File: src/rtl/mcs4_rom_loader.sv
// Streams a host byte sequence into the i4001 ROM images over the shared debug write port,
// holding the CPU in reset for the duration. Optional checksum output: define ROM_LOADER_CKSUM_EN.
//
// state | meaning
// IDLE  | waiting for start; range-checks the command
// LOAD  | accepting stream bytes, one debug write per handshake
// TAIL  | last write drained, counting HOLD_TAIL before releasing the CPU
module mcs4_rom_loader #(
    parameter int NUM_ROMS  = 16,
    parameter int HOLD_TAIL = 2
) (
    input  logic            clk,
    input  logic            rst,
    input  logic            start,
    input  logic            abort,
    input  logic [3:0]      base_rom,
    input  logic [12:0]     num_bytes,
    input  logic [7:0]      s_data,
    input  logic            s_valid,
    output logic            s_ready,
    output logic [2:0][3:0] dbg_addr,
    output logic [7:0]      dbg_wdata,
    output logic            dbg_wen,
    output logic            cpu_rst_hold,
    output logic            busy,
    output logic            done,
    output logic            err
`ifdef ROM_LOADER_CKSUM_EN
    ,
    output logic [7:0]      cksum
`endif
);

    typedef enum logic [1:0] {IDLE, LOAD, TAIL} state_t;

    localparam int          TW    = $clog2(HOLD_TAIL + 2);
    localparam logic [13:0] LIMIT = 14'(NUM_ROMS * 256);

    state_t        state;
    logic [11:0]   addr;
    logic [12:0]   remain;
    logic [TW-1:0] tail_cnt;
    logic [13:0]   req_end;
    logic          hs;

    // End of the requested byte range; must not exceed the populated ROM space.
    assign req_end = {2'b00, base_rom, 8'h00} + {1'b0, num_bytes};
    assign s_ready = (state == LOAD) && (remain != '0);
    assign hs      = s_valid && s_ready;

    always_ff @(posedge clk or posedge rst) begin
        if (rst) begin
            state        <= IDLE;
            addr         <= '0;
            remain       <= '0;
            tail_cnt     <= '0;
            dbg_addr     <= '0;
            dbg_wdata    <= '0;
            dbg_wen      <= 1'b0;
            cpu_rst_hold <= 1'b0;
            busy         <= 1'b0;
            done         <= 1'b0;
            err          <= 1'b0;
`ifdef ROM_LOADER_CKSUM_EN
            cksum        <= '0;
`endif
        end else begin
            dbg_wen <= 1'b0;
            done    <= 1'b0;
            err     <= 1'b0;
            case (state)
                IDLE: begin
                    if (start) begin
                        if (req_end > LIMIT) begin
                            err <= 1'b1;
                        end else begin
                            addr         <= {base_rom, 8'h00};
                            remain       <= num_bytes;
                            cpu_rst_hold <= 1'b1;
                            busy         <= 1'b1;
`ifdef ROM_LOADER_CKSUM_EN
                            cksum        <= '0;
`endif
                            if (num_bytes == '0) begin
                                state    <= TAIL;
                                tail_cnt <= TW'(HOLD_TAIL);
                            end else begin
                                state    <= LOAD;
                            end
                        end
                    end
                end
                LOAD: begin
                    // abort wins over a same-cycle handshake, so that byte is dropped
                    if (abort) begin
                        state        <= IDLE;
                        remain       <= '0;
                        cpu_rst_hold <= 1'b0;
                        busy         <= 1'b0;
                    end else if (hs) begin
                        dbg_wen   <= 1'b1;
                        dbg_wdata <= s_data;
                        dbg_addr  <= {addr[11:8], addr[7:4], addr[3:0]};
                        addr      <= addr + 12'd1;
                        remain    <= remain - 13'd1;
`ifdef ROM_LOADER_CKSUM_EN
                        cksum     <= cksum + s_data;
`endif
                        if (remain == 13'd1) begin
                            state    <= TAIL;
                            tail_cnt <= TW'(HOLD_TAIL);
                        end
                    end
                end
                TAIL: begin
                    if (abort) begin
                        state        <= IDLE;
                        cpu_rst_hold <= 1'b0;
                        busy         <= 1'b0;
                    end else if (tail_cnt == '0) begin
                        state        <= IDLE;
                        done         <= 1'b1;
                        cpu_rst_hold <= 1'b0;
                        busy         <= 1'b0;
                    end else begin
                        tail_cnt <= tail_cnt - 1'b1;
                    end
                end
                default: state <= IDLE;
            endcase
        end
    end

endmodule
File: config.mk
export PLATFORM = asap7
export DESIGN_NAME = mcs4_rom_loader
export DESIGN_NICKNAME = d
export VERILOG_FILES = /design/src/rtl/mcs4_rom_loader.sv
export SDC_FILE = /design/constraint.sdc
export NUM_CORES = 1
export LEC_CHECK = 0
export BUFFER_PORTS_ARGS = -buffer_cell BUFx3_ASAP7_75t_R
export CORE_MARGIN = 1
export CORE_UTILIZATION = 25
export CORNER = TC
export DETAILED_ROUTE_END_ITERATION = 8
export GPL_TIMING_DRIVEN = 0
export PLACE_DENSITY = 0.43
export SKIP_CTS_REPAIR_TIMING = 1
export SLEW_MARGIN = 20
export SYNTH_ARGS = -nofsm -noshare
export SYNTH_HDL_FRONTEND = slang
export SYNTH_SLANG_ARGS = --single-unit
export TNS_END_PERCENT = 20
File: constraint.sdc
# times in ps, capacitances in fF
create_clock -name clk -period 334 [get_ports clk]
set_input_delay 33.4 -clock clk [delete_from_list [all_inputs] [get_ports clk]]
set_output_delay 33.4 -clock clk [all_outputs]
set_load 1 [all_outputs]
File: asap7_excerpts/config.mk
# Some lines of asap7/config.mk
# The design's config.mk overrides what is set with ?=.
export DONT_USE_CELLS          = *x1p*_ASAP7* *xp*_ASAP7*
export DONT_USE_CELLS          += SDF* ICG*
export PLACE_DENSITY ?= 0.60
export MIN_ROUTING_LAYER       ?= M2
export MIN_CLK_ROUTING_LAYER   ?= M4
export MAX_ROUTING_LAYER       ?= M7
File: asap7_excerpts/tech.lef
# Some lines of asap7/lef/asap7_tech_1x_201209.lef
LAYER M1
  TYPE ROUTING ;
  DIRECTION VERTICAL ;
  PITCH 0.036 ;
  WIDTH 0.018 ;
END M1
LAYER M2
  TYPE ROUTING ;
  DIRECTION HORIZONTAL ;
  WIDTH 0.018 ;
  PITCH 0.045 0.036 ;
END M2
LAYER M3
  TYPE ROUTING ;
  DIRECTION VERTICAL ;
  PITCH 0.036 ;
  WIDTH 0.018 ;
END M3
LAYER M4
  TYPE ROUTING ;
  DIRECTION HORIZONTAL ;
  PITCH 0.048 ;
  WIDTH 0.024 ;
END M4
LAYER M5
  TYPE ROUTING ;
  DIRECTION VERTICAL ;
  PITCH 0.048 ;
  WIDTH 0.024 ;
END M5
LAYER M6
  TYPE ROUTING ;
  DIRECTION HORIZONTAL ;
  PITCH 0.064 ;
  WIDTH 0.032 ;
END M6
LAYER M7
  TYPE ROUTING ;
  DIRECTION VERTICAL ;
  PITCH 0.064 ;
  WIDTH 0.032 ;
  TYPE ROUTING ;
  DIRECTION VERTICAL ;
END M7
# Some lines of asap7/lef/asap7sc7p5t_28_R_1x_220121a.lef
SITE asap7sc7p5t
  CLASS CORE ;
  SIZE 0.054 BY 0.270 ;
END asap7sc7p5t
File: asap7_excerpts/setRC.tcl
# Some lines of asap7/setRC.tcl
# Resistance in kohm and capacitance in fF, per um of wire. Final timing uses extracted values instead.
set_layer_rc -layer M2 -resistance 4.62311E-02 -capacitance 1.84542E-01
set_layer_rc -layer M3 -resistance 3.63251E-02 -capacitance 1.53955E-01
set_layer_rc -layer M4 -resistance 2.03083E-02 -capacitance 1.89434E-01
set_layer_rc -layer M5 -resistance 1.93005E-02 -capacitance 1.71593E-01
set_layer_rc -layer M6 -resistance 1.18619E-02 -capacitance 1.76146E-01
set_layer_rc -layer M7 -resistance 1.25311E-02 -capacitance 1.47030E-01
set_wire_rc -signal -resistance 3.23151E-02 -capacitance 1.73323E-01
set_wire_rc -clock -resistance 5.13971E-02 -capacitance 1.44549E-01
File: asap7_excerpts/cells.lib
/* Parts of the Liberty data used for synthesis and timing (excerpt, values as in the source). It
   holds, for a selection of cell families, the type with the most instances after synthesis (run
   1). It also covers part of the worst setup path after synthesis (run 1). Some of that path's arcs
   have their delay table, in full. Where several tables fit an arc's edges, the slowest sets its
   delay; tables that set no delay on this path are left out. All files have the units and
   conditions of the first. Other cells, attributes and tables are omitted. */
/* asap7/lib/NLDM/asap7sc7p5t_AO_RVT_TT_nldm_211120.lib.gz */
library (asap7sc7p5t_AO_RVT_TT_nldm_211120) {
  delay_model : table_lookup;
  capacitive_load_unit (1,ff);
  leakage_power_unit : "1pW";
  time_unit : "1ps";
  voltage_unit : "1V";
  nom_temperature : 25;
  nom_voltage : 0.7;
  operating_conditions (PVT_0P7V_25C) {
    process : 1;
    temperature : 25;
    voltage : 0.7;
  }
  lu_table_template (delay_template_7x7_x1) {
    variable_1 : input_net_transition;
    variable_2 : total_output_net_capacitance;
  }
  cell (AO21x1_ASAP7_75t_R) {
    area : 0.08748;
    pin (Y) {
      direction : output;
      function : "(A1 * A2) + (B)";
      timing () {
        related_pin : "B";
        timing_sense : positive_unate;
        timing_type : combinational;
        when : "(!A1 * A2)";
        cell_fall (delay_template_7x7_x1) {
          index_1 ("5, 10, 20, 40, 80, 160, 320");
          index_2 ("0.72, 1.44, 2.88, 5.76, 11.52, 23.04, 46.08");
          values ( \
            "20.81, 23.8612, 29.1279, 38.7999, 57.5879, 94.9455, 169.559", \
            "22.0584, 25.1099, 30.3734, 40.0511, 58.8442, 96.2096, 170.819", \
            "24.6174, 27.6486, 32.9208, 42.6057, 61.4042, 98.7667, 173.379", \
            "28.9417, 32.0751, 37.433, 47.1668, 65.987, 103.329, 177.942", \
            "35.149, 38.4277, 43.9538, 53.8348, 72.8262, 110.203, 184.794", \
            "44.1108, 47.6239, 53.3742, 63.4855, 82.4563, 120.003, 194.66", \
            "57.3373, 61.3034, 67.5283, 77.9373, 96.9572, 134.506, 209.271" \
          );
        }
      }
    }
    pin (A1) {
      direction : input;
      capacitance : 0.556025;
    }
    pin (A2) {
      direction : input;
      capacitance : 0.57002;
    }
    pin (B) {
      direction : input;
      capacitance : 0.570737;
    }
  }
}
/* asap7/lib/NLDM/asap7sc7p5t_INVBUF_RVT_TT_nldm_220122.lib.gz */
library (asap7sc7p5t_INVBUF_RVT_TT_nldm_211120) {
  lu_table_template (delay_template_7x7_x1) {
    variable_1 : input_net_transition;
    variable_2 : total_output_net_capacitance;
  }
  cell (INVx1_ASAP7_75t_R) {
    area : 0.04374;
    leakage_power () {
      value : 51.1588;
    }
    pin (Y) {
      direction : output;
      function : "!A";
      timing () {
        related_pin : "A";
        timing_sense : negative_unate;
        timing_type : combinational;
        cell_fall (delay_template_7x7_x1) {
          index_1 ("5, 10, 20, 40, 80, 160, 320");
          index_2 ("0.72, 1.44, 2.88, 5.76, 11.52, 23.04, 46.08");
          values ( \
            "6.00518, 8.39622, 13.0781, 22.4237, 41.1426, 78.379, 153.031", \
            "7.71302, 10.1596, 14.8368, 24.1492, 42.761, 80.0613, 154.617", \
            "10.1061, 13.3743, 18.4017, 27.697, 46.399, 83.5346, 158.105", \
            "13.269, 17.8226, 24.5832, 35.049, 53.655, 90.7296, 165.181", \
            "17.3575, 23.7179, 33.1966, 47.1425, 68.0362, 105.158, 179.514", \
            "22.5185, 31.2389, 44.3655, 63.7283, 92.1292, 134.491, 208.906", \
            "28.6074, 40.4989, 58.5851, 85.3283, 124.678, 182.428, 267.697" \
          );
        }
      }
    }
    pin (A) {
      direction : input;
      capacitance : 0.619928;
    }
  }
}
/* asap7/lib/NLDM/asap7sc7p5t_OA_RVT_TT_nldm_211120.lib.gz */
library (asap7sc7p5t_OA_RVT_TT_nldm_211120) {
  cell (OA21x2_ASAP7_75t_R) {
    area : 0.10206;
    leakage_power () {
      value : 177.822;
    }
    pin (Y) {
      direction : output;
      function : "(A1 * B) + (A2 * B)";
    }
    pin (A1) {
      direction : input;
      capacitance : 0.554684;
    }
    pin (A2) {
      direction : input;
      capacitance : 0.584891;
    }
    pin (B) {
      direction : input;
      capacitance : 0.572654;
    }
  }
}
/* asap7/lib/NLDM/asap7sc7p5t_SEQ_RVT_TT_nldm_220123.lib */
library (asap7sc7p5t_SEQ_RVT_TT_nldm_220123) {
  cell (DFFASRHQNx1_ASAP7_75t_R) {
    area : 0.37908;
    leakage_power () {
      value : 288.555;
    }
    pin (QN) {
      direction : output;
      function : "IQN";
    }
    pin (CLK) {
      direction : input;
      capacitance : 0.462899;
    }
    pin (D) {
      direction : input;
      capacitance : 0.561679;
    }
    pin (RESETN) {
      direction : input;
      capacitance : 0.73979;
    }
    pin (SETN) {
      direction : input;
      capacitance : 1.07945;
    }
    ff (IQN,IQNN) {
      clear : "!SETN";
      clocked_on : "CLK";
      next_state : "!D";
      preset : "!RESETN";
    }
  }
}
# Word-level counts from Yosys, hierarchy flattened
# Index checks and enable logic that the tools add are counted.
[classes]
add_sub_neg = 4
bitwise = 1
eq_ne = 15
muxes = 41
reduce_logical = 14
n_lt_le_gt_ge = 1
[ops]
columns = ["cell", "count"]
rows = [
  ["2-to-1 mux 13 bit", 4],
  ["2-to-1 mux 12 bit", 4],
  ["2-to-1 mux 2 bit", 14],
  ["one-hot mux 13 bit (2 select lines)", 1],
  ["one-hot mux 12 bit (2 select lines)", 1],
  ["!= test 2 bit, second input constant", 8],
  ["AND reduction 5 bit", 3],
  ["adder 12 x 13 -> 14 bit", 1],
  ["greater-than comparator 14 x 13 -> 1 bit, second input constant", 1],
  ["2-to-1 mux 1 bit", 14],
  ["== test 13 x 1 -> 1 bit, second input constant", 1],
  ["zero test 13 bit", 1],
  ["nonzero test 13 bit", 1],
  ["subtractor 13 x 1 -> 13 bit, second input constant", 1],
  ["adder 12 x 1 -> 12 bit, second input constant", 1],
  ["one-hot mux 2 bit (3 select lines)", 2],
  ["AND reduction 9 bit", 1],
  ["!= test 3 bit, second input constant", 2],
  ["zero test 2 bit", 2],
  ["AND reduction 4 bit", 1],
  ["!= test 3 x 2 -> 1 bit, second input constant", 1],
  ["one-hot mux 1 bit (3 select lines)", 1],
  ["AND reduction 3 bit", 1],
  ["nonzero test 3 bit", 1],
  ["7 further kinds", 8],
]
[totals]
output_inout_bits = 26
elab_cells = 88
ff_bits = 53
input_bits = 30

# Depth between registers and ports, before layout
# Gate-level depths: netlist (run 1).
[depth]
ltp_word = 6
mapped_depth = 10

# Worst setup path before layout (run 1)
# No wires, ideal clock.
[synth_timing]
path_kind = "register to register"
start = "register state[1]"
end = "register remain[2]"
path_stages_with_launch = 9
required_time_ps = 306.8
arrival_ps = 294.0
setup_slack_ps = 12.8
path_buffers = 2
synth_period_minus_slack_ps = 321.2
cell_sequence = "DFFASRHQNx1 > INVx1 > OR3x1 > BUFx2 > AO21x1 > AND2x2 > BUFx2 > OA211x2 > OAI22x1"
[synth_between]
elab_chain_cells = 5
word_cells_on_any_way = 10
[synth_rtl]
columns = ["item", "line", "text"]
rows = [
  ["start, declared", "39", "state_t state;"],
  ["start signal, assigned", "53", "state <= IDLE;"],
  ["start signal, assigned", "85", "state <= TAIL;"],
  ["start signal, assigned", "88", "state <= LOAD;"],
  ["== test 2 x 1 -> 1 bit", "48, 71", ""],
  ["logical AND 1 bit", "48", "assign s_ready = (state == LOAD) && (remain != '0);"],
  ["logical AND 1 bit", "49", "assign hs = s_valid && s_ready;"],
  ["!= test 3 bit (no line)", "--", ""],
  ["AND reduction 4 bit (no line)", "--", ""],
  ["end signal, assigned", "78", "remain <= num_bytes;"],
  ["end signal, assigned", "105", "remain <= remain - 13'd1;"],
  ["end, declared", "41", "logic [12:0] remain;"],
]
# Several ways; a longest one is shown, not always the timed one.
# A chain may end at the register's enable or synchronous reset.

# Worst setup path after layout (run 1)
[layout_timing]
start = "register remain[3]"
end = "register addr[7]"
[layout_between]
elab_chain_cells = 5
[layout_rtl]
columns = ["item", "line", "text"]
rows = [
  ["nonzero test 13 bit", "48", ""],
  ["logical AND 1 bit", "48", ""],
  ["logical AND 1 bit", "49", ""],
  ["!= test 2 bit (no line)", "--", ""],
  ["AND reduction 5 bit (no line)", "--", ""],
  ["end signal, assigned", "77", "addr <= {base_rom, 8'h00};"],
  ["end signal, assigned", "104", "addr <= addr + 12'd1;"],
  ["end, declared", "40", "logic [11:0] addr;"],
]
# No other way between the ends.

# The excerpt's cells in the synthesized netlist (run 1)
[synth_cells_by_type]
columns = ["cell", "count", "area_um2"]
rows = [
  ["DFFASRHQNx1", 53, 20.091],
  ["INVx1", 45, 1.968],
  ["OA21x2", 23, 2.347],
  ["AO21x1", 15, 1.312],
  ["other types (35)", 208, 22.512],
  ["all cells", 344, 48.231],
]

# Cell delays on the worst setup path before layout (run 1)
# No wires, ideal clock.
[synth_path_start]
path_kind = "register to register"
launch_clk_at_ps = 0.0
[synth_path_arcs]
columns = ["cell", "pins", "edge_in_out", "input_slew_ps", "fanout", "load_cap_fF", "arc_delay_ps", "t_out_ps"]
rows = [
  ["DFFASRHQNx1", "CLK to QN", "rise to rise", 0.0, 6, 4.19, 69.7, 69.7],
  ["INVx1", "A to Y", "rise to fall", 50.2, 4, 2.60, 25.3, 95.0],
  ["OR3x1", "B to Y", "fall to fall", 28.5, 1, 0.53, 31.9, 126.9],
  ["BUFx2", "A to Y", "fall to fall", 11.0, 9, 5.39, 28.1, 155.1],
  ["AO21x1", "B to Y", "fall to fall", 22.4, 3, 2.34, 31.5, 186.6],
  ["AND2x2", "B to Y", "fall to fall", 20.3, 4, 2.58, 26.9, 213.5],
  ["BUFx2", "A to Y", "fall to fall", 13.9, 10, 3.95, 26.6, 240.1],
  ["OA211x2", "C to Y", "fall to fall", 17.8, 1, 0.98, 40.0, 280.1],
  ["OAI22x1", "B1 to Y", "fall to rise", 14.0, 1, 0.56, 13.9, 294.0],
]
[synth_path_end]
arrival_ps = 294.0
required_time_ps = 306.8
setup_slack_ps = 12.8

==> summary.md, run 1 <==
| Metric | Value |
|---|---|
| Status | complete, no violations |
| Die Area | 252 sq um |
| Worst setup SP type | flip-flop |
| Reported net switching power | 384 uW |
| Maximum number of pins on one net before global-route repair | 25 |
| Tot GR Track Use | 5.77% |
| Synth top area share | 41.7% |
| Logic depth of the worst setup path including buffers | 9 |
| Vias in the first global route | 3502 |
| Routability congestion estimate from global placement | 0.542 |
| Total overflow reported by the global router | 0 |
| CP max stage delay | 77 ps |
| Power per unit of standard cell area | 15800 nW/um^2 |
| Gate power share | 52.6% |
| Die H | 15.9 um |
| Final setup violation count | 0 |
| Start point of the worst min-delay path | base_rom[3] |
| Worst R2R Setup Slack | 12 ps |
| Total vias in the final route | 3849 |
| Detailed Route WL | 1160 um |
| Share of total power in the clock network | 10.1% |
| Placeable core region | 190 sq um |
| Area overhead of the layout relative to synthesis | 28.7% |
| Share of synthesized area occupied by flip-flops and latches | 41.7% |
| Post-DR wirelength/cell | 1.95 um |
| H-tree depth reported by CTS | 2 |
| Reported leakage power | 0.0457 uW |
| End point of the critical path | addr[7]$_DFFE_PP0P_ |
| Antenna fix cells | 0 |
| Worst-skew pair later-pin latency | 62 ps |
| Ranking of synthesized cells by area | DFFASRHQNx1, OA211x2, OA21x2, AOI21x1, INVx1 |
| Clock input transition at the sequential cells of the worst setup and hold paths | 32 ps |
| Number of I/O port buffers | 55 |
| Wire length of the first global-routing pass | 1820 um |
| Number of hold-slack violations in the final timing report | 0 |
| Capture point of the worst reg-to-reg path | addr[7]$_DFFE_PP0P_ |
| Post-synth ARST share | 100% |
| R2R cell count | 9 |
| Count of unique library cells instantiated by Yosys | 39 |
| Worst hold-check path type | input pin to flip-flop |
| Number of rows created at floorplan | 51 |
| Post-detail-place hpwl | 861 um |
| Clock buffers created by TritonCTS | 5 |
| Root cell of the clock tree | BUFx4 |
| Combinational family with the most area after synthesis | compound AO/OA/AOI/OAI gates |
| Die X-Extent | 15.9 um |
| Count of state elements after synthesis | 53 |
| Worst setup path start | remain[3]$_DFFE_PP0P_ |
| Yosys warning total | 1 |
| Category of cells accounting for the largest share of critical-path delay | simple AND/OR/NAND/NOR gates |
| CTS tree | done |
| Post-synth top area cell | DFFASRHQNx1 |
| Complex-gate fraction of the synthesized area | 29.2% |
| Max-Cap Viols | 0 |
| Final ANT Viol Nets | 0 |
| Number of optimization iterations in the first detailed-route pass | 2 |
| Remaining max-slew budget at the tightest pin | 77.5% |
| Final period util | 96.5% |
| # clock sinks | 53 |
| Type of the worst setup path | flip-flop to flip-flop |
| Num ports | 56 |
| Startpoint of the lowest-slack register-to-register path | remain[3]$_DFFE_PP0P_ |
| Non-Filler Cell Area, Final | 62.1 sq um |
| Timing-limited maximum frequency | 3.10 GHz |
| Maximum fanout encountered on the critical timing path | 10 |
| Final max-slew violation count | 0 |
| Critical path cell sequence | AND4x1 > BUFx6f > NAND3x2 > NAND3x2 > INVx2 > OA21x2 > NAND2x2 > BUFx6f > OA21x2 |
| Buffers plus inverters on the worst setup path | 3 |
| Remaining design rule violation count | 0 |
| Initial core utilization | 25.3% |
| First-iteration detailed-routing DRC count | 88 |
| Seq pwr share | 37.3% |
| Slew @ Worst Pin | 72.1 ps |
| Endpoint class of the critical path | flip-flop |
| Internal power consumption | 595 uW |
| Final min period | 322 ps |
| Post-DP Area | 58.9 sq um |
| Adder and majority gate portion of the synthesized area | 0.272% |
| Setup_tns | 0 ps |
| Commonest cells after routing, fill and taps aside | BUFx3, DFFASRHQNx1, TIEHIx1 |
| Leading register cell type out of synthesis | DFFASRHQNx1 |
| Final total power | 980 uW |
| Data required, critical path | 381 ps |
| Synthesized-area fraction occupied by and/or/nand/nor cells | 20.6% |
| Worst EP arrival | 369 ps |
| Number of buffers on the longest clock path | 2 |
| Routed length on M3 | 568 um |
| Fraction of power spent switching nets | 39.2% |
| Number of instances in the synthesized netlist | 344 |
| Most common cell after layout, fill and taps aside | BUFx3 |
| Amount of wire on M4 after detailed routing | 76 um |
| Per-instance average area after synthesis | 0.140 sq um |
| Number of vias per cell | 6.50 |
| WL M2 | 476 um |
| Ratio of cells with drive above 1 in the final layout | 41.2% |
| Worst vdd ir | 0.00270 V |
| Critical Path Slowest Stage Cell | DFFASRHQNx1 |
| Synth Cell Area | 48.2 sq um |
| Nets | 519 |
| Fraction of synthesized cell area in xor and xnor cells | 0.333% |
| Max Clock Skew | 4.89 ps |
[per-stage QoR]
stage	hold WS [ps]	util (%)	worst slack, ps	cells
2_1_floorplan	38.6	-	12.8	396
3_3_place_gp	57.7	30.6	-13.9	553
3_5_place_dp	49.1	30.9	-13.2	555
4_1_cts	-23.7	31.3	-16.2	563
5_1_grt	0.0856	32.6	-0.0801	592
6_report	2.90	32.6	11.8	592
[layer usage]
metal / part of all wire [%] / track usage, % / vias up
M6: 0 / 0 / 0
M5: 3.1 / 1.71 / 0
M3: 49 / 11.7 / 163
M4: 6.6 / 1.55 / 39
M2: 41 / 13.2 / 2195
M1: - / - / 1452
M7: 0 / 0 / -
[power by group through the flow]
stage	Clock (uW)	Sequential, uW	Combinational [uW]
after floorplan	0	366	367
after global placement	0	376	486
after CTS	102	370	490
final	99.1	366	515
after global routing	107	372	546
after detailed placement	0	376	488
[how the worst min path moves through the flow]
stage | endpoint | slack [ps] | cells past startpoint
floorplan | remain[2]$_DFFE_PP0P_ | 39 | 2
global placement | remain[2]$_DFFE_PP0P_ | 58 | 3
detailed placement | dbg_wdata[6]$_DFFE_PP0P_ | 49 | 2
CTS | dbg_wdata[6]$_DFFE_PP0P_ | -24 | 2
global route | dbg_wdata[6]$_DFFE_PP0P_ | 0.09 | 3
finish | addr[11]$_DFFE_PP0P_ | 3 | 4
[cell usage after synthesis, types with 13 or more instances]
cell type     n
AND2x2       13
OA211x2      22
OA21x2       23
AND3x1       21
OAI22x1      13
AOI21x1      19
INVx1        45
BUFx2        14
DFFASRHQNx1  53
NAND2x1      16
OR2x2        16
AO21x1       15
[worst reg2reg max path: stages, from the launching register on]
cell         delay [ps]
DFFASRHQNx1          77
AND4x1               40
BUFx6f               24
NAND3x2              18
NAND3x2              21
INVx2                16
OA21x2               38
NAND2x2              20
BUFx6f               26
OA21x2               27
[sequential cells by signal (all words and copies together), names as in the netlist]
register,cells
addr,12
busy,1
dbg_addr,12
dbg_wdata,8
dbg_wen,1
done,1
err,1
remain,13
state,2
tail_cnt,2
[final cells by class]
| type | instances | area (sq um) |
|---|---|---|
| sequential | 53 | 20.1 |
| fill | 972 | 128 |
| clock inverter | 2 | 0.175 |
| tap | 102 | 2.97 |
| inverter | 46 | 2.04 |
| buffer | 20 | 1.82 |
| tie | 53 | 2.32 |
| timing repair buffer | 87 | 7.71 |
| multi-input combinational | 223 | 24.4 |
| clock buffer | 6 | 0.583 |
[logic make-up (layout without fill, tap and decap cells)]
group	after synthesis	count (layout)
AND/OR/NAND/NOR	103	103
AO/OA/AOI/OAI	118	118
adder cells (fa/ha/maj)	1	1
other	1	53
flip-flops	53	53
buffers and inverters	67	161
XOR/XNOR	1	1
Power figures use the tool's default switching activity.
==> run 2, diff against run 1 <==
CORE_UTILIZATION = 58   (was 25)
PLACE_DENSITY = 0.82   (was 0.43)
==> summary.md, run 2 (synthesis gave the netlist of run 1 again) <==
| Metric | Value |
|---|---|
| Destination of the worst hold path | remain[0]$_DFFE_PP0P_ |
| Commonest cells after routing, fill and taps aside | BUFx3, DFFASRHQNx1, TIEHIx1 |
| Worst vdd ir | 0.00452 V (+67%) |
| Timing-limited maximum frequency | 3.04 GHz (-2.0%) |
| Reported leakage power | 0.0458 uW (+0.32%) |
| Maximum fanout encountered on the critical timing path | 10 (unchanged) |
| Initial core utilization | 59.7% (+34 points) |
| Worst-skew pair later-pin latency | 62 ps (about the same) |
| Total vias in the final route | 3845 (-0.10%) |
| Num ports | 56 (unchanged) |
| First-iteration detailed-routing DRC count | 147 (+67%) |
| Start point of the worst min-delay path | num_bytes[0] |
| Setup repair after global routing missed its margin | true |
| Startpoint of the lowest-slack register-to-register path | remain[0]$_DFFE_PP0P_ |
| Number of buffers on the longest clock path | 2 (unchanged) |
| Root cell of the clock tree | BUFx2 |
| Post-detail-place hpwl | 768 um (-11%) |
| Final max-slew violation count | 0 (unchanged) |
| Worst hold-check path type | input pin to flip-flop |
| Largest registers | remain (13), addr (12), dbg_addr (12) |
| Largest register FFs | 13 (unchanged) |
| Final min period | 329 ps (+6.57 ps) |
| Remaining max-slew budget at the tightest pin | 74.9% (-2.5 points) |
| Worst EP arrival | 371 ps (+2 ps) |
| Die X-Extent | 11.1 um (-30%) |
| Vias in the first global route | 3572 (+2.0%) |
| Worst R2R Setup Slack | 5 ps (-7 ps) |
| Post-layout utilization of the core | 76.2% (+44 points) |
| Data required, critical path | 376 ps (-5 ps) |
| Max Clock Skew | 7.56 ps (+2.66 ps) |
| Antenna fix cells | 0 (unchanged) |
| H-tree depth reported by CTS | 2 (unchanged) |
| Final period util | 98.4% (+2.0 points) |
| Die H | 11.1 um (-30%) |
| Register containing the most flip-flops in the final layout | remain |
| Post-DR wirelength/cell | 1.80 um (-8.1%) |
| # clock sinks | 53 (unchanged) |
| Clock buffers created by TritonCTS | 5 (unchanged) |
| Number of cells in the finished layout apart from fillers | 564 (-4.7%) |
| Number of optimization iterations in the first detailed-route pass | 4 (+2) |
| R2R cell count | 9 (unchanged) |
| Clock input transition at the sequential cells of the worst setup and hold paths | 52 ps (+21 ps) |
| Capture point of the worst reg-to-reg path | remain[4]$_DFFE_PP0P_ |
| Number of instances in the placed design | 519 (-6.5%) |
| Ratio of cells with drive above 1 in the final layout | 42.2% (+0.94 points) |
| Worst setup SP type | flip-flop |
| Final ANT Viol Nets | 0 (unchanged) |
| Number of vias per cell | 6.82 (+4.9%) |
| Placeable core region | 80.8 sq um (-58%) |
| Hold Slack | 3.54 ps (+0.643 ps) |
| Number of I/O port buffers | 55 (unchanged) |
| Worst Hold Path Cells | 4 (unchanged) |
| Routability congestion estimate from global placement | 0.558 (+2.9%) |
| Total overflow reported by the global router | 0 (unchanged) |
| Maximum number of pins on one net before global-route repair | 21 (-16%) |
| Nets | 527 (+1.5%) |
| Most common cell after layout, fill and taps aside | BUFx3 |
| Tot GR Track Use | 9.93% (+4.2 points) |
| Slew @ Worst Pin | 80.2 ps (+8.08 ps) |
| Number of rows created at floorplan | 33 (-35%) |
| Max-Cap Viols | 0 (unchanged) |
| Area overhead of the layout relative to synthesis | 27.8% |
| Remaining design rule violation count | 0 (unchanged) |
| Status | complete, no violations |
| Setup_tns | 0 ps (unchanged) |
| CTS tree | done |
| Type of the worst setup path | flip-flop to flip-flop |
| Endpoint class of the critical path | flip-flop |
| Final total power | 972 uW (-0.81%) |
| Wire length of the first global-routing pass | 1620 um (-11%) |
| Final setup violation count | 0 (unchanged) |
| Die Area | 124 sq um (-51%) |
| Detailed Route WL | 1010 um (-12%) |
| Number of hold-slack violations in the final timing report | 0 (unchanged) |
| Power per unit of standard cell area | 15800 nW/um^2 (about the same) |
## run 2: cell count changes in the layout (fill, tap and decap cells not counted), sizes merged
| cell | delta |
|---|---|
| BUF | +7 |
| CKINVDC | +1 |
## run 2: layout make-up
class                           instances  area, sq um
Fill cell                             413         19.2
Tie cell                               53         2.32
Buffer                                 20         1.82
Clock inverter                          3        0.510
Timing Repair Buffer                   95         8.19
Inverter                               46         2.04
Tap cell                               66         1.92
Clock buffer                            5        0.365
Sequential cell                        53         20.1
Multi-Input combinational cell        223         24.4
## run 2: where the power goes
part / leakage, uW / switching (uW) / internal, uW
Combinational: 0.0360 / 251 / 266
Clock: 0.000713 / 67.1 / 21.5
Sequential: 0.00912 / 71.8 / 295
## run 2: how the worst max path moves through the flow
stage | from | to | slack, ps | depth (start not counted)
final | remain[0]$_DFFE_PP0P_ | remain[4]$_DFFE_PP0P_ | 5 | 9
after global routing | state[0]$_DFFE_PP0P_ | remain[1]$_DFFE_PP0P_ | -0.6 | 8
after CTS | state[1]$_DFFE_PP0P_ | remain[8]$_DFFE_PP0P_ | -19 | 8
after detailed placement | state[1]$_DFFE_PP0P_ | remain[8]$_DFFE_PP0P_ | -10 | 8
after global placement | state[1]$_DFFE_PP0P_ | remain[8]$_DFFE_PP0P_ | -9 | 8
after floorplan | state[1]$_DFFE_PP0P_ | remain[2]$_DFFE_PP0P_ | 13 | 8
## run 2: metal layers
metal	vias to the layer above	track usage, %	wire length [um]
M7	-	0	0
M4	55	2.06	89
M3	235	21.9	542
M6	0	0	0
M5	0	3.36	46
M2	2087	20.8	335
M1	1468	-	-
## run 2: metrics by stage
step,cell area [sq um],worst slack (ps)
detailed placement,57.8,-9.62
floorplan,50.5,12.8
finish,61.6,5.22
global route,61.6,-0.635
CTS,58.6,-18.5
global placement,57.2,-9.11
## run 2: critical path, stage by stage (launching register included)
cell and delay [ps]:
DFFASRHQNx1 68, BUFx3 25, AND4x1 33, BUFx6f 24, NAND3x2 15, AO21x2 32, AND2x2 26, BUFx3 26
OA211x2 41, OAI22x1 16
==> run 3, diff against run 2 <==
CTS_BUF_LIST = BUFx4_ASAP7_75t_R BUFx8_ASAP7_75t_R BUFx16f_ASAP7_75t_R   (was default)
==> summary.md, run 3 (synthesis gave the netlist of run 1 again) <==
| Metric | Value |
|---|---|
| Status | complete, no violations |
| Remaining max-slew budget at the tightest pin | 74.8% (-0.12 points) |
| Final ANT Viol Nets | 0 (unchanged) |
| Hold Slack | 2.03 ps (-1.51 ps) |
| Non-Filler Cell Area, Final | 60.5 sq um (-1.9%) |
| Wire length of the first global-routing pass | 1620 um (about the same) |
| # clock sinks | 53 (unchanged) |
| Final max-slew violation count | 0 (unchanged) |
| Number of instances in the placed design | 519 (unchanged) |
| Post-detail-place hpwl | 768 um (unchanged) |
| Most common cell after layout, fill and taps aside | BUFx3 |
| Die X-Extent | 11.1 um (unchanged) |
| WL M2 | 337 um (+0.60%) |
| Critical Path Slowest Stage Cell | DFFASRHQNx1 |
| Antenna fix cells | 0 (unchanged) |
| Amount of wire on M4 after detailed routing | 92 um (+3.4%) |
| Total vias in the final route | 3835 (-0.26%) |
| Clock input transition at the sequential cells of the worst setup and hold paths | 33 ps (-19 ps) |
| Worst setup slack before clock tree synthesis | -9.62 ps (unchanged) |
| Final period util | 97.8% (-0.66 points) |
| Setup slack of the critical path after layout | 7.43 ps (+2.21 ps) |
| Vias in the first global route | 3544 (-0.78%) |
| Detailed Route WL | 1000 um (-1.1%) |
| CTS tree | done |
| Data required, critical path | 378 ps (+2 ps) |
| First-iteration detailed-routing DRC count | 155 (+5.4%) |
| Final total power | 982 uW (+1.1%) |
| H-tree depth reported by CTS | 2 (unchanged) |
| Number of rows created at floorplan | 33 (unchanged) |
| Nets | 510 (-3.2%) |
| Worst R2R Setup Slack | 7 ps (+2 ps) |
| Area overhead of the layout relative to synthesis | 25.4% |
| Worst EP arrival | 371 ps (about the same) |
| Endpoint class of the critical path | flip-flop |
| Commonest cells after routing, fill and taps aside | BUFx3, DFFASRHQNx1, TIEHIx1 |
| Ratio of cells with drive above 1 in the final layout | 40.1% (-2.0 points) |
| Post-DR wirelength/cell | 1.83 um (+2.0%) |
| Final min period | 327 ps (-2.21 ps) |
| Internal power consumption | 592 uW (+1.7%) |
| Maximum fanout encountered on the critical timing path | 10 (unchanged) |
| Fraction of power spent switching nets | 39.7% (-0.36 points) |
| Routed length on M3 | 524 um (-3.3%) |
| Number of hold-slack violations in the final timing report | 0 (unchanged) |
| Power per unit of standard cell area | 16200 nW/um^2 (+3.0%) |
| Post-DP Area | 57.8 sq um (unchanged) |
| Largest registers | remain (13), addr (12), dbg_addr (12) |
| Slew @ Worst Pin | 80.6 ps (+0.377 ps) |
| Largest register FFs | 13 (unchanged) |
| Start point of the worst min-delay path | s_data[2] |
| Number of I/O port buffers | 55 (unchanged) |
| Destination of the worst hold path | dbg_wdata[2]$_DFFE_PP0P_ |
| Max Clock Skew | 5.12 ps (-2.43 ps) |
| Total overflow reported by the global router | 0 (unchanged) |
| CP max stage delay | 63 ps (-5 ps) |
| Type of the worst setup path | flip-flop to flip-flop |
| Number of buffers on the longest clock path | 2 (unchanged) |
| Worst vdd ir | 0.00433 V (-4.1%) |
| Share of total power in the clock network | 10.3% (+1.2 points) |
| Worst hold-check path type | input pin to flip-flop |
| Worst setup SP type | flip-flop |
| Num ports | 56 (unchanged) |
| Gate power share | 52.3% (-0.9 points) |
| Die Area | 124 sq um (unchanged) |
| Maximum number of pins on one net before global-route repair | 21 (unchanged) |
| Critical path cell sequence | BUFx3 > AND4x1 > BUFx6f > NAND3x2 > NAND3x2 > INVx2 > OA21x2 > NAND2x2 > BUFx6f > OA22x2 |
| Reported net switching power | 390 uW (+0.15%) |
| Highest metal layer with signal wires | M5 |
| Root cell of the clock tree | BUFx4 |
| Worst Hold Path Cells | 3 (-1) |
| Clock buffers created by TritonCTS | 5 (unchanged) |
| Worst-skew pair later-pin latency | 61 ps (about the same) |
| Seq pwr share | 37.4% (-0.3 points) |
| Initial core utilization | 59.7% (unchanged) |
| Register containing the most flip-flops in the final layout | remain |
| Number of vias per cell | 7.01 (+2.8%) |
| Routability congestion estimate from global placement | 0.558 (unchanged) |
| Number of optimization iterations in the first detailed-route pass | 4 (unchanged) |
| Timing-limited maximum frequency | 3.06 GHz (+0.68%) |
| Capture point of the worst reg-to-reg path | addr[4]$_DFFE_PP0P_ |
| R2R cell count | 10 (+1) |
| Startpoint of the lowest-slack register-to-register path | remain[0]$_DFFE_PP0P_ |
| Placeable core region | 80.8 sq um (unchanged) |
| Setup repair after global routing missed its margin | false |
| Max-Cap Viols | 0 (unchanged) |
| Final setup violation count | 0 (unchanged) |
| Remaining design rule violation count | 0 (unchanged) |
| Die H | 11.1 um (unchanged) |
| Number of cells in the finished layout apart from fillers | 547 (-3.0%) |
| Tot GR Track Use | 9.87% (-0.058 points) |
| Reported leakage power | 0.0447 uW (-2.5%) |
-- run 3: cell count changes in the layout (fill, tap and decap cells not counted) --
cell and delta:
BUFx2 -21, BUFx4 +5, BUFx6f -1
-- run 3: worst max-delay path by stage --
stage | start | to | slack [ps] | cells past startpoint
floorplan | state[1]$_DFFE_PP0P_ | remain[2]$_DFFE_PP0P_ | 13 | 8
global placement | state[1]$_DFFE_PP0P_ | remain[8]$_DFFE_PP0P_ | -9 | 8
CTS | state[1]$_DFFE_PP0P_ | remain[5]$_DFFE_PP0P_ | -13 | 8
global route | remain[0]$_DFFE_PP0P_ | addr[4]$_DFFE_PP0P_ | 0.4 | 10
detailed placement | state[1]$_DFFE_PP0P_ | remain[8]$_DFFE_PP0P_ | -10 | 8
finish | remain[0]$_DFFE_PP0P_ | addr[4]$_DFFE_PP0P_ | 7 | 10
-- run 3: layout make-up --
class	count	area, sq um
flip-flops and latches	53	20.1
inverters	46	2.04
fillers	434	20.4
repair buffers	77	6.87
plain buffers	21	1.84
well taps	66	1.92
clock buffers	5	0.510
tie cells	53	2.32
clock inverters	3	0.510
multi-input cells	223	24.4
-- run 3: through the flow --
step                TNS, ps  util (%)
finish                    0      74.8
global route              0      74.8
CTS                    -131      72.7
detailed placement    -88.8      71.4
global placement      -72.8      70.8
floorplan                 0         -
-- run 3: power groups by stage --
stage / Clock, uW / Combinational, uW / Sequential, uW
after floorplan: 0 / 367 / 366
after CTS: 101 / 485 / 370
final: 101 / 514 / 367
after detailed placement: 0 / 483 / 376
after global routing: 107 / 536 / 372
after global placement: 0 / 475 / 374
-- run 3: routing by layer --
layer	vias up	track usage, %
M2	2094	21.1
M5	0	2.85
M3	258	21.9
M1	1434	-
M7	-	0
M6	0	0
M4	49	1.99
-- run 3: critical path, delay by kind of cell (launching register included) --
kind,cells,cell delay (ps)
AO/OA/AOI/OAI,2,61
buffers and inverters,4,91
flip-flops,1,63
AND/OR/NAND/NOR,4,91
